Note: the PDK is modified. The flow below ran on IHP SG13G2 with a modified .lib file, in which the cells' delays, pin capacitances and power were randomly rescaled. The results are therefore not those of the original IHP SG13G2. The other PDK files (.lef, .gds, wire RC) are unchanged.

### config.mk
export PLATFORM = ihp-sg13g2
export DESIGN_NAME = keypad_entry
export DESIGN_NICKNAME = d
export VERILOG_FILES = /design/src/rtl/keypad_entry_pkg.sv /design/src/rtl/keycode_decoder.sv /design/src/rtl/keypad_entry.sv
export SDC_FILE = /design/constraint.sdc
export NUM_CORES = 1
export LEC_CHECK = 0
export ABC_AREA = 1
export BUFFER_PORTS_ARGS = -buffer_cell sg13g2_buf_2
export CAP_MARGIN = 20
export CORE_AREA = 22 22 130 133
export CTS_CLUSTER_SIZE = 5
export DETAILED_ROUTE_END_ITERATION = 10
export DIE_AREA = 0 0 152 155
export GPL_ROUTABILITY_DRIVEN = 0
export LIB_FILES = /design/modified/sg13g2_stdcell_typ_1p20V_25C.lib
export PLACE_DENSITY = 0.8
export SLEW_MARGIN = 5
export SYNTH_ARGS = -nofsm -noshare
export SYNTH_HDL_FRONTEND = slang
export SYNTH_SLANG_ARGS = --single-unit
### constraint.sdc
create_clock -name clk -period 1.3 [get_ports clk]
set_clock_uncertainty 0.05 [all_clocks]
set_input_delay 0.26 -clock clk [delete_from_list [all_inputs] [get_ports clk]]
set_output_delay 0.26 -clock clk [all_outputs]
set_load 0.005 [all_outputs]
### src/rtl/keypad_entry_pkg.sv
// Shared definitions for the keypad entry block: scanner key codes, the
// key-class enum produced by the decoder, and the entry FSM state encoding.
package keypad_entry_pkg;

    // Raw 4-bit codes delivered by the keypad scanner.
    localparam logic [3:0] KEY_1    = 4'b0001;
    localparam logic [3:0] KEY_2    = 4'b0010;
    localparam logic [3:0] KEY_3    = 4'b0011;
    localparam logic [3:0] KEY_4    = 4'b0101;
    localparam logic [3:0] KEY_5    = 4'b0110;
    localparam logic [3:0] KEY_6    = 4'b0111;
    localparam logic [3:0] KEY_7    = 4'b1001;
    localparam logic [3:0] KEY_8    = 4'b1010;
    localparam logic [3:0] KEY_9    = 4'b1011;
    localparam logic [3:0] KEY_0    = 4'b1110;
    localparam logic [3:0] KEY_STAR = 4'b1101;
    localparam logic [3:0] KEY_HASH = 4'b1111;
    localparam logic [3:0] KEY_A    = 4'b0100;
    localparam logic [3:0] KEY_B    = 4'b1000;
    localparam logic [3:0] KEY_C    = 4'b1100;
    localparam logic [3:0] KEY_D    = 4'b0000;

    // What a key means to the entry logic.
    typedef enum logic [1:0] {
        KC_DIGIT = 2'd0,
        KC_CLEAR = 2'd1,
        KC_ENTER = 2'd2,
        KC_FUNC  = 2'd3
    } key_class_e;

    // Entry FSM states. IDLE holds no digits, ENTRY holds a partial code,
    // HOLD presents a completed code until the consumer takes it.
    typedef enum logic [1:0] {
        ST_IDLE  = 2'd0,
        ST_ENTRY = 2'd1,
        ST_HOLD  = 2'd2
    } state_e;

endpackage

### src/rtl/keycode_decoder.sv
// Combinational key-code decoder: classifies a scanner code and extracts
// its BCD digit value or function index. Shared with the display logic.
module keycode_decoder
    import keypad_entry_pkg::*;
(
    input  logic [3:0]  key_value_i,
    output key_class_e  key_class_o,
    output logic [3:0]  digit_o,
    output logic [1:0]  func_o
);

    // Full 16-entry code map; digit/func are zero when not meaningful.
    always_comb begin
        key_class_o = KC_FUNC;
        digit_o     = 4'd0;
        func_o      = 2'd0;
        case (key_value_i)
            KEY_1:    begin key_class_o = KC_DIGIT; digit_o = 4'd1; end
            KEY_2:    begin key_class_o = KC_DIGIT; digit_o = 4'd2; end
            KEY_3:    begin key_class_o = KC_DIGIT; digit_o = 4'd3; end
            KEY_4:    begin key_class_o = KC_DIGIT; digit_o = 4'd4; end
            KEY_5:    begin key_class_o = KC_DIGIT; digit_o = 4'd5; end
            KEY_6:    begin key_class_o = KC_DIGIT; digit_o = 4'd6; end
            KEY_7:    begin key_class_o = KC_DIGIT; digit_o = 4'd7; end
            KEY_8:    begin key_class_o = KC_DIGIT; digit_o = 4'd8; end
            KEY_9:    begin key_class_o = KC_DIGIT; digit_o = 4'd9; end
            KEY_0:    begin key_class_o = KC_DIGIT; digit_o = 4'd0; end
            KEY_STAR: key_class_o = KC_CLEAR;
            KEY_HASH: key_class_o = KC_ENTER;
            KEY_A:    begin key_class_o = KC_FUNC; func_o = 2'd0; end
            KEY_B:    begin key_class_o = KC_FUNC; func_o = 2'd1; end
            KEY_C:    begin key_class_o = KC_FUNC; func_o = 2'd2; end
            KEY_D:    begin key_class_o = KC_FUNC; func_o = 2'd3; end
            default:  key_class_o = KC_FUNC;
        endcase
    end

endmodule

### src/rtl/keypad_entry.sv
// Keypad entry: turns the scanner's raw key stream into one event per
// physical press, assembles multi-digit BCD codes handed to the vending
// controller over valid/ready, and forwards A-D as function pulses.
//
// Handshake: code_valid rises with a completed code and stays high, with
// entry_code/digit_count stable, until an edge where code_ready is also
// high; that edge is the transfer. code_ready is ignored while code_valid
// is low.
//
// Timing: a key is accepted at the edge where armed and key_pressed are
// both high; the accepted code is registered there and acted on at the
// following edge, so all of its effects appear on outputs after edge t+1.
module keypad_entry
    import keypad_entry_pkg::*;
#(
    parameter int DIGITS         = 3,
    parameter int RELEASE_CYCLES = 250000,
    parameter int TIMEOUT_CYCLES = 50000000
) (
    input  logic                         clk,
    input  logic                         reset,
    input  logic [3:0]                   key_value,
    input  logic                         key_pressed,
    output logic                         code_valid,
    input  logic                         code_ready,
    output logic [4*DIGITS-1:0]          entry_code,
    output logic [$clog2(DIGITS+1)-1:0]  digit_count,
    output logic                         func_valid,
    output logic [1:0]                   func_code,
    output logic                         entry_error,
    output logic                         entry_timeout,
    output state_e                       state_o,
    output logic                         armed_o
);

    localparam int CW = $clog2(DIGITS + 1);
    localparam int RW = (RELEASE_CYCLES > 2) ? $clog2(RELEASE_CYCLES) : 1;
    localparam int IW = (TIMEOUT_CYCLES > 2) ? $clog2(TIMEOUT_CYCLES) : 1;

    // Arming / release holdoff and the one-deep accepted-key register.
    logic          armed_q, armed_d;
    logic [RW-1:0] rel_cnt_q, rel_cnt_d;
    logic          evt_valid_q, evt_valid_d;
    logic [3:0]    evt_value_q, evt_value_d;
    logic          accept;

    // Entry FSM and its registered outputs.
    state_e              state_q, state_d;
    logic [IW-1:0]       idle_cnt_q, idle_cnt_d;
    logic [4*DIGITS-1:0] code_q, code_d;
    logic [CW-1:0]       count_q, count_d;
    logic                code_valid_q, code_valid_d;
    logic                func_valid_q, func_valid_d;
    logic [1:0]          func_code_q, func_code_d;
    logic                error_q, error_d;
    logic                timeout_q, timeout_d;

    // Decoded view of the accepted key.
    key_class_e evt_class;
    logic [3:0] evt_digit;
    logic [1:0] evt_func;

    keycode_decoder u_decoder (
        .key_value_i (evt_value_q),
        .key_class_o (evt_class),
        .digit_o     (evt_digit),
        .func_o      (evt_func)
    );

    // Accept a key when armed; re-arm only after RELEASE_CYCLES quiet cycles
    // so the scanner's per-slot toggling of key_pressed cannot re-trigger.
    always_comb begin
        accept      = armed_q && key_pressed;
        armed_d     = armed_q;
        rel_cnt_d   = rel_cnt_q;
        evt_valid_d = accept;
        evt_value_d = evt_value_q;
        if (accept) begin
            armed_d     = 1'b0;
            rel_cnt_d   = '0;
            evt_value_d = key_value;
        end else if (!armed_q) begin
            if (key_pressed) begin
                rel_cnt_d = '0;
            end else if (rel_cnt_q == RW'(RELEASE_CYCLES - 1)) begin
                armed_d   = 1'b1;
                rel_cnt_d = '0;
            end else begin
                rel_cnt_d = rel_cnt_q + RW'(1);
            end
        end
    end

    // Arming state and accepted-key register.
    always_ff @(posedge clk) begin
        if (!reset) begin
            armed_q     <= 1'b1;
            rel_cnt_q   <= '0;
            evt_valid_q <= 1'b0;
            evt_value_q <= 4'd0;
        end else begin
            armed_q     <= armed_d;
            rel_cnt_q   <= rel_cnt_d;
            evt_valid_q <= evt_valid_d;
            evt_value_q <= evt_value_d;
        end
    end

    // Entry FSM next state and outputs; pulses default low every cycle.
    always_comb begin
        state_d      = state_q;
        idle_cnt_d   = '0;
        code_d       = code_q;
        count_d      = count_q;
        code_valid_d = code_valid_q;
        func_valid_d = 1'b0;
        func_code_d  = func_code_q;
        error_d      = 1'b0;
        timeout_d    = 1'b0;

        case (state_q)
            ST_IDLE: begin
                if (evt_valid_q) begin
                    case (evt_class)
                        KC_DIGIT: begin
                            code_d  = {{(4*DIGITS-4){1'b0}}, evt_digit};
                            count_d = CW'(1);
                            state_d = ST_ENTRY;
                        end
                        KC_ENTER: error_d = 1'b1;
                        KC_FUNC: begin
                            func_valid_d = 1'b1;
                            func_code_d  = evt_func;
                        end
                        default: ;
                    endcase
                end
            end

            ST_ENTRY: begin
                if (evt_valid_q) begin
                    // Any accepted key restarts the inactivity window and
                    // takes precedence over a timeout in the same cycle.
                    idle_cnt_d = '0;
                    case (evt_class)
                        KC_DIGIT: begin
                            if (count_q < CW'(DIGITS)) begin
                                code_d  = {code_q[4*DIGITS-5:0], evt_digit};
                                count_d = count_q + CW'(1);
                            end else begin
                                error_d = 1'b1;
                            end
                        end
                        KC_CLEAR: begin
                            code_d  = '0;
                            count_d = '0;
                            state_d = ST_IDLE;
                        end
                        KC_ENTER: begin
                            code_valid_d = 1'b1;
                            state_d      = ST_HOLD;
                        end
                        KC_FUNC: begin
                            func_valid_d = 1'b1;
                            func_code_d  = evt_func;
                        end
                        default: ;
                    endcase
                end else if (idle_cnt_q == IW'(TIMEOUT_CYCLES - 1)) begin
                    code_d    = '0;
                    count_d   = '0;
                    timeout_d = 1'b1;
                    state_d   = ST_IDLE;
                end else begin
                    idle_cnt_d = idle_cnt_q + IW'(1);
                end
            end

            ST_HOLD: begin
                // Keys accepted here are swallowed; only the handshake moves on.
                if (code_valid_q && code_ready) begin
                    code_valid_d = 1'b0;
                    code_d       = '0;
                    count_d      = '0;
                    state_d      = ST_IDLE;
                end
            end

            default: begin
                code_valid_d = 1'b0;
                code_d       = '0;
                count_d      = '0;
                state_d      = ST_IDLE;
            end
        endcase
    end

    // Entry FSM state and registered outputs.
    always_ff @(posedge clk) begin
        if (!reset) begin
            state_q      <= ST_IDLE;
            idle_cnt_q   <= '0;
            code_q       <= '0;
            count_q      <= '0;
            code_valid_q <= 1'b0;
            func_valid_q <= 1'b0;
            func_code_q  <= 2'd0;
            error_q      <= 1'b0;
            timeout_q    <= 1'b0;
        end else begin
            state_q      <= state_d;
            idle_cnt_q   <= idle_cnt_d;
            code_q       <= code_d;
            count_q      <= count_d;
            code_valid_q <= code_valid_d;
            func_valid_q <= func_valid_d;
            func_code_q  <= func_code_d;
            error_q      <= error_d;
            timeout_q    <= timeout_d;
        end
    end

    assign code_valid    = code_valid_q;
    assign entry_code    = code_q;
    assign digit_count   = count_q;
    assign func_valid    = func_valid_q;
    assign func_code     = func_code_q;
    assign entry_error   = error_q;
    assign entry_timeout = timeout_q;
    assign state_o       = state_q;
    assign armed_o       = armed_q;

endmodule
### ihp-sg13g2_excerpts/config.mk
# Excerpt of ihp-sg13g2/config.mk
# The design's config.mk overrides what is set with ?=.
export DONT_USE_CELLS += \
sg13g2_lgcp_1 \
sg13g2_sighold \
sg13g2_slgcp_1 \
sg13g2_dfrbp_2
export CORE_MARGIN ?= 17.5
export PLACE_DENSITY ?= 0.65
export MIN_ROUTING_LAYER    ?= Metal2
export MAX_ROUTING_LAYER    ?= Metal5
### ihp-sg13g2_excerpts/tech.lef
# Excerpt of ihp-sg13g2/lef/sg13g2_tech.lef
LAYER Metal1
  TYPE ROUTING ;
  DIRECTION HORIZONTAL ;
  PITCH 0.42 ;
  WIDTH 0.16 ;
END Metal1
LAYER Metal2
  TYPE ROUTING ;
  DIRECTION VERTICAL ;
  PITCH 0.48 ;
  WIDTH 0.20 ;
END Metal2
LAYER Metal3
  TYPE ROUTING ;
  DIRECTION HORIZONTAL ;
  PITCH 0.42 ;
  WIDTH 0.20 ;
END Metal3
LAYER Metal4
  TYPE ROUTING ;
  DIRECTION VERTICAL ;
  PITCH 0.48 ;
  WIDTH 0.20 ;
END Metal4
LAYER Metal5
  TYPE ROUTING ;
  DIRECTION HORIZONTAL ;
  PITCH 0.42 ;
  WIDTH 0.20 ;
END Metal5
# Excerpt of ihp-sg13g2/lef/sg13g2_stdcell.lef
SITE CoreSite
  CLASS CORE ;
  SIZE 0.48 BY 3.78 ;
END CoreSite
### ihp-sg13g2_excerpts/setRC.tcl
# Excerpt of ihp-sg13g2/setRC.tcl
# kohm/um and pF/um, for estimates until the routed wires are extracted.
set_layer_rc -layer Metal2 -resistance 2.53519E-03 -capacitance 1.69121E-04
set_layer_rc -layer Metal3 -resistance 1.54329E-03 -capacitance 1.82832E-04
set_layer_rc -layer Metal4 -resistance 6.31424E-04 -capacitance 1.66454E-04
set_layer_rc -layer Metal5 -resistance 6.84051E-04 -capacitance 8.57431E-05
set_wire_rc -signal -resistance 2.07259E-03 -capacitance 1.73072E-04
set_wire_rc -clock -resistance 2.48603E-03 -capacitance 1.44812E-04
### ihp-sg13g2_excerpts/modified/cells.lib
/* modified .lib (not the original values) */
/* Excerpt of the modified library that the flow read. It holds, for a selection of cell families,
   the type with the most total area after synthesis. Some cells of the worst setup path after
   layout are included. Some of that path's arcs have their delay table, with only the index points
   near the path's slews and loads. Further tables are examples, with their first few index points
   only. Other cells, attributes and tables are omitted. */
/* /design/modified/sg13g2_stdcell_typ_1p20V_25C.lib (modified) */
library (sg13g2_stdcell_typ_1p20V_25C) {
  delay_model : table_lookup;
  capacitive_load_unit (1,pf);
  leakage_power_unit : "1pW";
  time_unit : "1ns";
  voltage_unit : "1V";
  input_threshold_pct_fall : 50;
  input_threshold_pct_rise : 50;
  nom_voltage : 1.2;
  output_threshold_pct_fall : 50;
  output_threshold_pct_rise : 50;
  slew_lower_threshold_pct_fall : 20;
  slew_lower_threshold_pct_rise : 20;
  slew_upper_threshold_pct_fall : 80;
  slew_upper_threshold_pct_rise : 80;
  power_lut_template (POWER_7x7ds1) {
    variable_1 : input_transition_time;
    variable_2 : total_output_net_capacitance;
  }
  lu_table_template (TIMING_DELAY_7x7ds1) {
    variable_1 : input_net_transition;
    variable_2 : total_output_net_capacitance;
  }
  power_lut_template (passive_POWER_7x1ds1) {
    variable_1 : input_transition_time;
  }
  cell (sg13g2_a21oi_1) {
    area : 9.072;
    cell_leakage_power : 93.8711;
    pin (Y) {
      direction : "output";
      function : "!((A1*A2)+B1)";
      max_capacitance : 0.3;
      timing () {
        related_pin : "A1";
        timing_sense : negative_unate;
        timing_type : combinational;
        cell_rise (TIMING_DELAY_7x7ds1) {
          index_1 ("0.0186, 0.0966");
          index_2 ("0.001, 0.0234, 0.039");
          values ( \
            "0.0539467, 0.205508, 0.309046", \
            "0.083545, 0.242836, 0.346862" \
          );
        }
      }
    }
    pin (A1) {
      direction : "input";
      capacitance : 0.00268239;
    }
    pin (A2) {
      direction : "input";
      capacitance : 0.00271405;
    }
    pin (B1) {
      direction : "input";
      capacitance : 0.00256168;
    }
  }
  cell (sg13g2_and3_1) {
    area : 12.7008;
    cell_leakage_power : 155.462;
    pin (X) {
      direction : "output";
      function : "(A*B*C)";
      max_capacitance : 0.3;
      timing () {
        related_pin : "C";
        timing_sense : positive_unate;
        timing_type : combinational;
        cell_rise (TIMING_DELAY_7x7ds1) {
          index_1 ("0.0186, 0.0966");
          index_2 ("0.001, 0.0234, 0.039");
          values ( \
            "0.0710465, 0.123044, 0.153477", \
            "0.09108, 0.143528, 0.173893" \
          );
        }
      }
    }
    pin (A) {
      direction : "input";
      capacitance : 0.00205393;
    }
    pin (B) {
      direction : "input";
      capacitance : 0.00203667;
    }
    pin (C) {
      direction : "input";
      capacitance : 0.00204321;
    }
  }
  cell (sg13g2_buf_1) {
    area : 7.2576;
    cell_leakage_power : 91.5631;
    pin (X) {
      direction : "output";
      function : "A";
      max_capacitance : 0.3;
    }
    pin (A) {
      direction : "input";
      capacitance : 0.00153911;
    }
  }
  cell (sg13g2_buf_8) {
    area : 23.5872;
    pin (X) {
      direction : "output";
      function : "A";
      max_capacitance : 2.4;
      timing () {
        related_pin : "A";
        timing_sense : positive_unate;
        timing_type : combinational;
        cell_fall (TIMING_DELAY_7x7ds1) {
          index_1 ("0.0186, 0.0966, 0.174");
          index_2 ("0.001, 0.1872");
          values ( \
            "0.0592584, 0.120869", \
            "0.0941861, 0.156934", \
            "0.117441, 0.182223" \
          );
        }
      }
    }
    pin (A) {
      direction : "input";
      capacitance : 0.00582473;
    }
  }
  cell (sg13g2_dfrbpq_1) {
    area : 48.9888;
    cell_leakage_power : 265.468;
    pin (Q) {
      direction : "output";
      function : "IQ";
      max_capacitance : 0.3;
      timing () {
        related_pin : "CLK";
        timing_sense : non_unate;
        timing_type : rising_edge;
        cell_rise (TIMING_DELAY_7x7ds1) {
          index_1 ("0.0186, 0.0966");
          index_2 ("0.001, 0.0234, 0.039");
          values ( \
            "0.186011, 0.263652, 0.315198", \
            "0.230721, 0.309045, 0.360729" \
          );
        }
      }
    }
    pin (CLK) {
      direction : "input";
      capacitance : 0.00224344;
      internal_power () {
        rise_power (passive_POWER_7x1ds1) {
          index_1 ("0.0186, 0.0966");
          values ( \
            "0.00806416, 0.00778216" \
          );
        }
      }
    }
    pin (D) {
      direction : "input";
      capacitance : 0.00114989;
    }
    pin (RESET_B) {
      direction : "input";
      capacitance : 0.00412019;
    }
    ff (IQ,IQN) {
      clear : "RESET_B'";
      clocked_on : "CLK";
      next_state : "D";
    }
  }
  cell (sg13g2_inv_1) {
    area : 5.4432;
    cell_leakage_power : 65.5233;
    pin (Y) {
      direction : "output";
      function : "!(A)";
      max_capacitance : 0.3;
      timing () {
        related_pin : "A";
        timing_sense : negative_unate;
        timing_type : combinational;
        cell_rise (TIMING_DELAY_7x7ds1) {
          index_1 ("0.0186, 0.0966");
          index_2 ("0.001, 0.0234, 0.039");
          values ( \
            "0.0166574, 0.0687665, 0.103791", \
            "0.0322651, 0.103177, 0.139597" \
          );
        }
      }
      internal_power () {
        related_pin : "A";
        rise_power (POWER_7x7ds1) {
          index_1 ("0.0186, 0.0966, 0.174");
          index_2 ("0.001, 0.0234, 0.039");
          values ( \
            "0.00141208, 0.00181585, 0.0018103", \
            "0.00141167, 0.00159109, 0.00166238", \
            "0.0015823, 0.00153929, 0.00158236" \
          );
        }
      }
    }
    pin (A) {
      direction : "input";
      capacitance : 0.00235131;
    }
  }
  cell (sg13g2_nand2_1) {
    area : 7.2576;
    cell_leakage_power : 46.31;
    pin (Y) {
      direction : "output";
      function : "!(A*B)";
      max_capacitance : 0.3;
      timing () {
        related_pin : "B";
        timing_sense : negative_unate;
        timing_type : combinational;
        cell_fall (TIMING_DELAY_7x7ds1) {
          index_1 ("0.0966, 0.174");
          index_2 ("0.001, 0.0234");
          values ( \
            "0.0417861, 0.115542", \
            "0.0517798, 0.137451" \
          );
        }
      }
      internal_power () {
        related_pin : "B";
        rise_power (POWER_7x7ds1) {
          index_1 ("0.0186, 0.0966");
          index_2 ("0.001, 0.0234, 0.039");
          values ( \
            "0.00178388, 0.0019188, 0.00189623", \
            "0.00164437, 0.00179431, 0.00179907" \
          );
        }
      }
    }
    pin (A) {
      direction : "input";
      capacitance : 0.00236646;
    }
    pin (B) {
      direction : "input";
      capacitance : 0.00244206;
    }
  }
  cell (sg13g2_nor2_1) {
    area : 7.2576;
    cell_leakage_power : 62.1926;
    pin (Y) {
      direction : "output";
      function : "!(A+B)";
      max_capacitance : 0.3;
      timing () {
        related_pin : "B";
        timing_sense : negative_unate;
        timing_type : combinational;
        cell_rise (TIMING_DELAY_7x7ds1) {
          index_1 ("0.0186, 0.0966");
          index_2 ("0.001, 0.0234");
          values ( \
            "0.0304816, 0.14438", \
            "0.0501537, 0.174742" \
          );
        }
      }
    }
    pin (A) {
      direction : "input";
      capacitance : 0.00276702;
    }
    pin (B) {
      direction : "input";
      capacitance : 0.00265634;
    }
  }
  cell (sg13g2_o21ai_1) {
    area : 9.072;
    cell_leakage_power : 67.1192;
    pin (Y) {
      direction : "output";
      function : "!((A1+A2)*B1)";
      max_capacitance : 0.3;
      timing () {
        related_pin : "A2";
        timing_sense : negative_unate;
        timing_type : combinational;
        cell_rise (TIMING_DELAY_7x7ds1) {
          index_1 ("0.0966, 0.174");
          index_2 ("0.001, 0.0234");
          values ( \
            "0.0826236, 0.236872", \
            "0.102029, 0.269587" \
          );
        }
      }
    }
    pin (A1) {
      direction : "input";
      capacitance : 0.00296696;
    }
    pin (A2) {
      direction : "input";
      capacitance : 0.00293973;
    }
    pin (B1) {
      direction : "input";
      capacitance : 0.00282447;
    }
  }
  cell (sg13g2_tiehi) {
    area : 7.2576;
    cell_leakage_power : 48.7755;
    pin (L_HI) {
      direction : "output";
      function : "1";
    }
  }
  cell (sg13g2_xnor2_1) {
    area : 14.5152;
    cell_leakage_power : 146.075;
    pin (Y) {
      direction : "output";
      function : "!(A^B)";
      max_capacitance : 0.3;
      timing () {
        related_pin : "A";
        timing_sense : non_unate;
        timing_type : combinational;
        cell_rise (TIMING_DELAY_7x7ds1) {
          index_1 ("0.0186, 0.0966, 0.174");
          index_2 ("0.001, 0.0234");
          values ( \
            "0.0364454, 0.124898", \
            "0.0548983, 0.146451", \
            "0.0663616, 0.165066" \
          );
        }
      }
    }
    pin (A) {
      direction : "input";
      capacitance : 0.00393525;
    }
    pin (B) {
      direction : "input";
      capacitance : 0.00356182;
    }
  }
}
# results with the modified .lib
# Word level (Yosys, flattened, before mapping)
# Cells that the tools add are included.
# totals
reg_bits	72
inputBits	8
out_inout_bits	23
word_cells	107
# op_classes
n_addsub	3
order_cmp	1
n_eq_ne	31
mux	40
bitwise	3
reduce_logical	16
# ops
cell	n
12-bit 2-to-1 mux	6
18-bit 2-to-1 mux	2
12-bit case mux with 3 select lines	1
4-bit case mux with 9 select lines	1
4-bit equality test (second input constant)	8
26-bit by 1-bit adder with 26-bit output (second input constant)	1
26-bit equality test (second input constant)	1
12-bit case mux with 2 select lines	1
18-bit by 1-bit adder with 18-bit output (second input constant)	1
18-bit equality test (second input constant)	1
2-bit case mux with 3 select lines	3
4-bit by 3-bit equality test with 1-bit output (second input constant)	4
1-bit 2-to-1 mux	14
2-bit 2-to-1 mux	7
4-bit inequality test (second input constant)	3
2-bit inequality test (second input constant)	5
10-bit OR reduction	1
4-bit by 2-bit equality test with 1-bit output (second input constant)	2
2-bit case mux with 2 select lines	2
2-bit case mux with 4 select lines	1
4-bit OR reduction	2
2-bit equality test (second input constant)	3
3-bit AND reduction	2
6-bit AND reduction	1
15 further kinds	21

# Longest topological paths before layout
# logic_depth
depth_word	7
ltp_mapped	14
depth_no_buf	14

# By module
# A second synthesis with hierarchy kept.
# unflattened
hier_cells	473
hier_area_um2	6716.9
# modules_own_cells
module	instances	cells_each	area_each_um2	seq_area_each_um2
keypad_entry	1	440	6459.3	3527.2
keycode_decoder	1	33	257.6	0.0

# Worst setup path after synthesis
# No wires, ideal clock.
# synth_timing
path_type	register to register
start	register idle_cnt_q[0]
end	register idle_cnt_q[22]
setup_ps	139
arrival_time_ps	1040
t_required_ps	1111
slack_ps	71
stages_incl_launch_ff	12
n_path_buf	0
synth_period_minus_slack_ps	1229
path_cell_list	dfrbpq_1 nand3_1 nor2b_2 nand4_1 nor2b_2 nand4_1 nor2b_2 nand4_1 nor2b_2 nand4_1 xnor2_1 nor2b_2
# synth_via
elab_chain_cells	2
word_cells_on_any_way	3
cone_classes	1 x add/sub; 1 x eq/ne; 1 x reduce/logical
# synth_rtl
element	line_no	rtl
from (decl)	keypad_entry.sv:49	logic [IW-1:0] idle_cnt_q, idle_cnt_d;
from (signal assigned)	keypad_entry.sv:212	idle_cnt_q <= idle_cnt_d;
parallel branches: the longest is 2 deep, another holds 26-bit by 1-bit adder with 26-bit output	--	
# Several ways; the timed one is not identified.
# A chain may end at the register's enable or synchronous reset.

# Final worst setup path
# layout_timing
start	register idle_cnt_q[21]
end	register code_q[0] (netlist: entry_code[0])
# layout_via
elab_chain_cells	3
# layout_rtl
element	line_no	rtl
26-bit equality test	keypad_entry.sv:169	end else if (idle_cnt_q == IW'(TIMEOUT_CYCLES - 1)) begin
3-bit inequality test (no line)	--	
6-bit AND reduction (no line)	--	
to (signal assigned)	keypad_entry.sv:213	code_q <= code_d;
to (decl)	keypad_entry.sv:50	logic [4*DIGITS-1:0] code_q, code_d;
# No other way between the ends.

# Cells and area after synthesis, for the excerpt's cell types
# synth_cell_usage
cell	n	area_um2
dfrbpq_1	72	3527.2
nand2_1	85	616.9
inv_1	86	468.1
o21ai_1	33	299.4
nor2_1	35	254.0
a21oi_1	26	235.9
xnor2_1	6	87.1
and3_1	6	76.2
buf_1	6	43.5
buf_8	1	23.6
tiehi	1	7.3
types not in the excerpt (16)	102	1017.9
total	459	6657.0

# Slew, load and delay along the final worst setup path
# With extracted wires. A load is pins plus wire; the timer also models wire resistance, so a delay can differ from the table's value at that load.
# layout_launch
path_type	register to register
launch_clock_arrival_ns	0.2618
# layout_path_arcs
cell	arc	edge_in_out	input_wire_delay_ns	input_slew_ns	output_load_pF	arc_delay_ns
dfrbpq_1	CLK to Q	rise to rise	0.0000	0.0267	0.0184	0.2508
nand2_1	B to Y	rise to fall	0.0004	0.0981	0.0098	0.0711
nor2_1	B to Y	fall to rise	0.0002	0.0507	0.0056	0.0630
and3_1	C to X	rise to rise	0.0001	0.0582	0.0049	0.0903
nand4_1	B to Y	rise to fall	0.0000	0.0276	0.0144	0.1269
o21ai_1	A2 to Y	fall to rise	0.0003	0.1317	0.0055	0.1233
nand3_1	A to Y	rise to fall	0.0000	0.0966	0.0185	0.1290
buf_8	A to X	fall to fall	0.0004	0.1276	0.0299	0.1132
buf_8	A to X	fall to fall	0.0004	0.0282	0.0119	0.0672
o21ai_1	A1 to Y	fall to rise	0.0002	0.0191	0.0030	0.0759
and2_1	A to X	rise to rise	0.0000	0.0668	0.0027	0.0631
# layout_path_end
arrival_time_ns	1.4376
t_required_ns	1.3793
slack_ns	-0.0583

# results with the modified .lib
==> flow_metrics.tcl <==
set metrics [dict create \
    taps 0 \
    ys_ff_latch 72 \
    highest_layer "Metal4" \
    start_util 0.5648 \
    powerDensity_nw_per_um2 406.7 \
    wl_um 11260 \
    path_delay_family "simple AND/OR/NAND/NOR gates" \
    grt_antenna_before_repair 0 \
    h-tree-depth 4 \
    dr.first_iter.drc_count 138 \
    status "finished, violations left" \
    worstHoldPathCells 2 \
    core_area_um2 11790 \
    diodes 0 \
    cp.arrival_ns 1.44 \
    area_growth_pct 25.92 \
    required_ns 1.38 \
    ioPinCount 31 \
    path_cells "nand2_1 > nor2_1 > and3_1 > nand4_1 > o21ai_1 > nand3_1 > buf_8 > buf_8 > o21ai_1 > and2_1" \
    cts_tree "built" \
    power.leakage_nw 199.4 \
    post-synth-top-area-cell "dfrbpq_1" \
    yosys-top-cells-area "dfrbpq_1 53%, nand2_1 9.3%, inv_1 7.0%, nand3_1 4.8%, o21ai_1 4.5%" \
    dieHeight_um 155 \
    clock_sinks 72 \
    crit_fanout 5 \
    nets 631 \
    syn_area_per_cell_um2 14.50 \
    wl_per_cell_um 17.90 \
    num_vias 3217 \
    grt_pass1_vias 3120 \
    violations "fanout limit, setup timing" \
    dr.pass1.iters 4 \
    drt-metal2-wl_um 6626 \
    rsz0062_at_grt "yes" \
    cts-buffers-inserted 17 \
    cts_root_buf "buf_4" \
    cp-end-kind "flip-flop" \
    rows 29 \
    drive_gt1_frac 0.1558 \
    synthesis.area_um2 6657 \
    drv_slew 0 \
    fin_crit_ns 1.358 \
    final_cell_mix "90 x inv_1, 77 x nand2_1, 72 x dfrbpq_1, 72 x tiehi, 40 x buf_1" \
    crit_type "reg2reg" \
    hold_violations 0 \
    total_power_mw 3.409 \
    viasPerCell 5.114 \
    rr_worst_depth 10 \
    ir_worst_vdd_mv 11.57 \
    final_common_cell "inv_1" \
    cp-start-kind "flip-flop" \
    synthDistinctLibCells 27 \
    utilization 0.7112 \
    worstHoldPathType "in2reg" \
    drc 0 \
    maxCapViolations 0 \
    clockBufferDepth 2 \
    synth_top_area_frac 0.5298 \
    fmax_ghz 0.7362 \
    post-route-period-util 1.045 \
    clock_latency_ns 0.26 \
    cp.depth 10 \
    slew_headroom 0.9165 \
    worst_slew_pin_slew_ns 0.2094 \
    layout_setup_ws_ns -0.05831 \
    critical-path-slowest-cell "dfrbpq_1" \
    grt_max_degree 17 \
    io_buffers 30 \
    ys_seq_area_frac 0.5298 \
    drtAntennaViolNets 0 \
    syn_inst 459 \
    grt_overflow 0 \
    setup_viol 15 \
    wl_metal3_um 4246 \
    grt_pass1_wl_um 17860 \
    wl_metal4_um 388 \
    slowest_delay_ns 0.25 \
    cts.clk_slew.worst_paths_ns 0.03 \
    drv_fanout 1 \
    dieWidth_um 152 \
    dp_hpwl_um 8163 \
    cp_num_buf_inv 2 \
    die_area_um2 23560 \
    grt.total_usage 0.06586 \
    ys_warn_count 1 \
]
state kept, by name, summed over array words and instances, names as in the netlist:
name           cells
idle_cnt_q        26
rel_cnt_q         18
entry_code        12
evt_value_q        4
digit_count        2
func_code          2
state_o            2
armed_o            1
code_valid         1
entry_error        1
entry_timeout      1
evt_valid_q        1
func_valid         1
worst paths after layout:
check                               startpoint       endpoint  slack, ns
worst max-delay path            idle_cnt_q[21]  entry_code[0]      -0.06
worst min-delay path                     reset        armed_o       0.09
worst max register to register  idle_cnt_q[21]  entry_code[0]      -0.06
worst min register to register    func_code[1]   func_code[1]       0.27
synth_stat cells:
library cell and n:
nor4_2 1, nor3_1 10, inv_1 86, o21ai_1 33, nor2_1 35, nor2_2 3, tiehi 1, dfrbpq_1 72
a221oi_1 1, nand3_1 35, and2_1 2, buf_2 2, nand2b_1 16, a21o_1 4, xor2_1 1, a21oi_1 26
nand4_1 10, nand2_1 85, buf_8 1, nand2_2 1, and3_1 6, xnor2_1 6, inv_2 1, buf_1 6
nor2b_2 7, nor4_1 3, nor2b_1 5
report_power, final:
group	total (mW)	internal, mW	switching [mW]
logic	0.136	0.0387	0.0977
registers	2.22	2.21	0.00995
clock network	1.05	0.558	0.493
total	3.41	2.81	0.601
kinds of logic (layout without fill, tap and decap cells):
logic type                after synthesis  after routing  share of synthesized area
and+or+nand+nor                       219            219                     0.2794
buffers and inverters                  96            195                    0.08422
DFF                                    72             72                     0.5298
AOI/OAI and AO/OA                      64             64                    0.09022
xor gates and xnor gates                7              7                    0.01526
other                                   1             72                   0.001090
metal layers:
metal	GRT usage	vias up
Metal4	0	0
Metal5	0	-
Metal2	0.1863	1369
Metal3	0.09024	74
Metal1	-	1774
per-stage QoR:
step                      setup TNS (ns)  cells  hold slack (ns)  cell area (um^2)  worst slack, ns
after detailed placement        -0.03670    581           0.2670              7586         -0.01682
after floorplan                        0    530           0.2455              7172          0.07141
after CTS                     -0.0005510    621          0.07994              8139       -0.0005510
final                            -0.4092    629          0.09093              8383         -0.05831
after global routing              -2.971    629          0.05992              8383          -0.1536
after global placement                 0    581           0.2580              7586          0.02966
worst reg2reg max path, stage delays in order, from the launching register on:
cell,delay [ns]
dfrbpq_1,0.25
nand2_1,0.07
nor2_1,0.06
and3_1,0.09
nand4_1,0.13
o21ai_1,0.12
nand3_1,0.13
buf_8,0.11
buf_8,0.07
o21ai_1,0.08
and2_1,0.06
final cells by class:
class / instances / area [um^2]
Multi-Input combinational cell: 290 / 2651
Clock buffer: 17 / 391.9
Tie cell: 72 / 522.5
Fill cell: 559 / 3404
Timing Repair Buffer: 83 / 763.9
Clock inverter: 8 / 43.55
Inverter: 87 / 482.6
Sequential cell: 72 / 3527
timing repair:
| item | 4_1_cts | 5_1_grt |
|---|---|---|
| pin swaps | 5 | 12 |
| hold buffers | 0 | 0 |
| endpoints found under the hold margin | 0 | 0 |
| setup buffers | 15 | 11 |
| endpoints found under the setup margin | 13 | 41 |
| resized for setup | 2 | 39 |
| gates cloned | 0 | 0 |
Note: power is estimated with default switching activity, not from simulation.
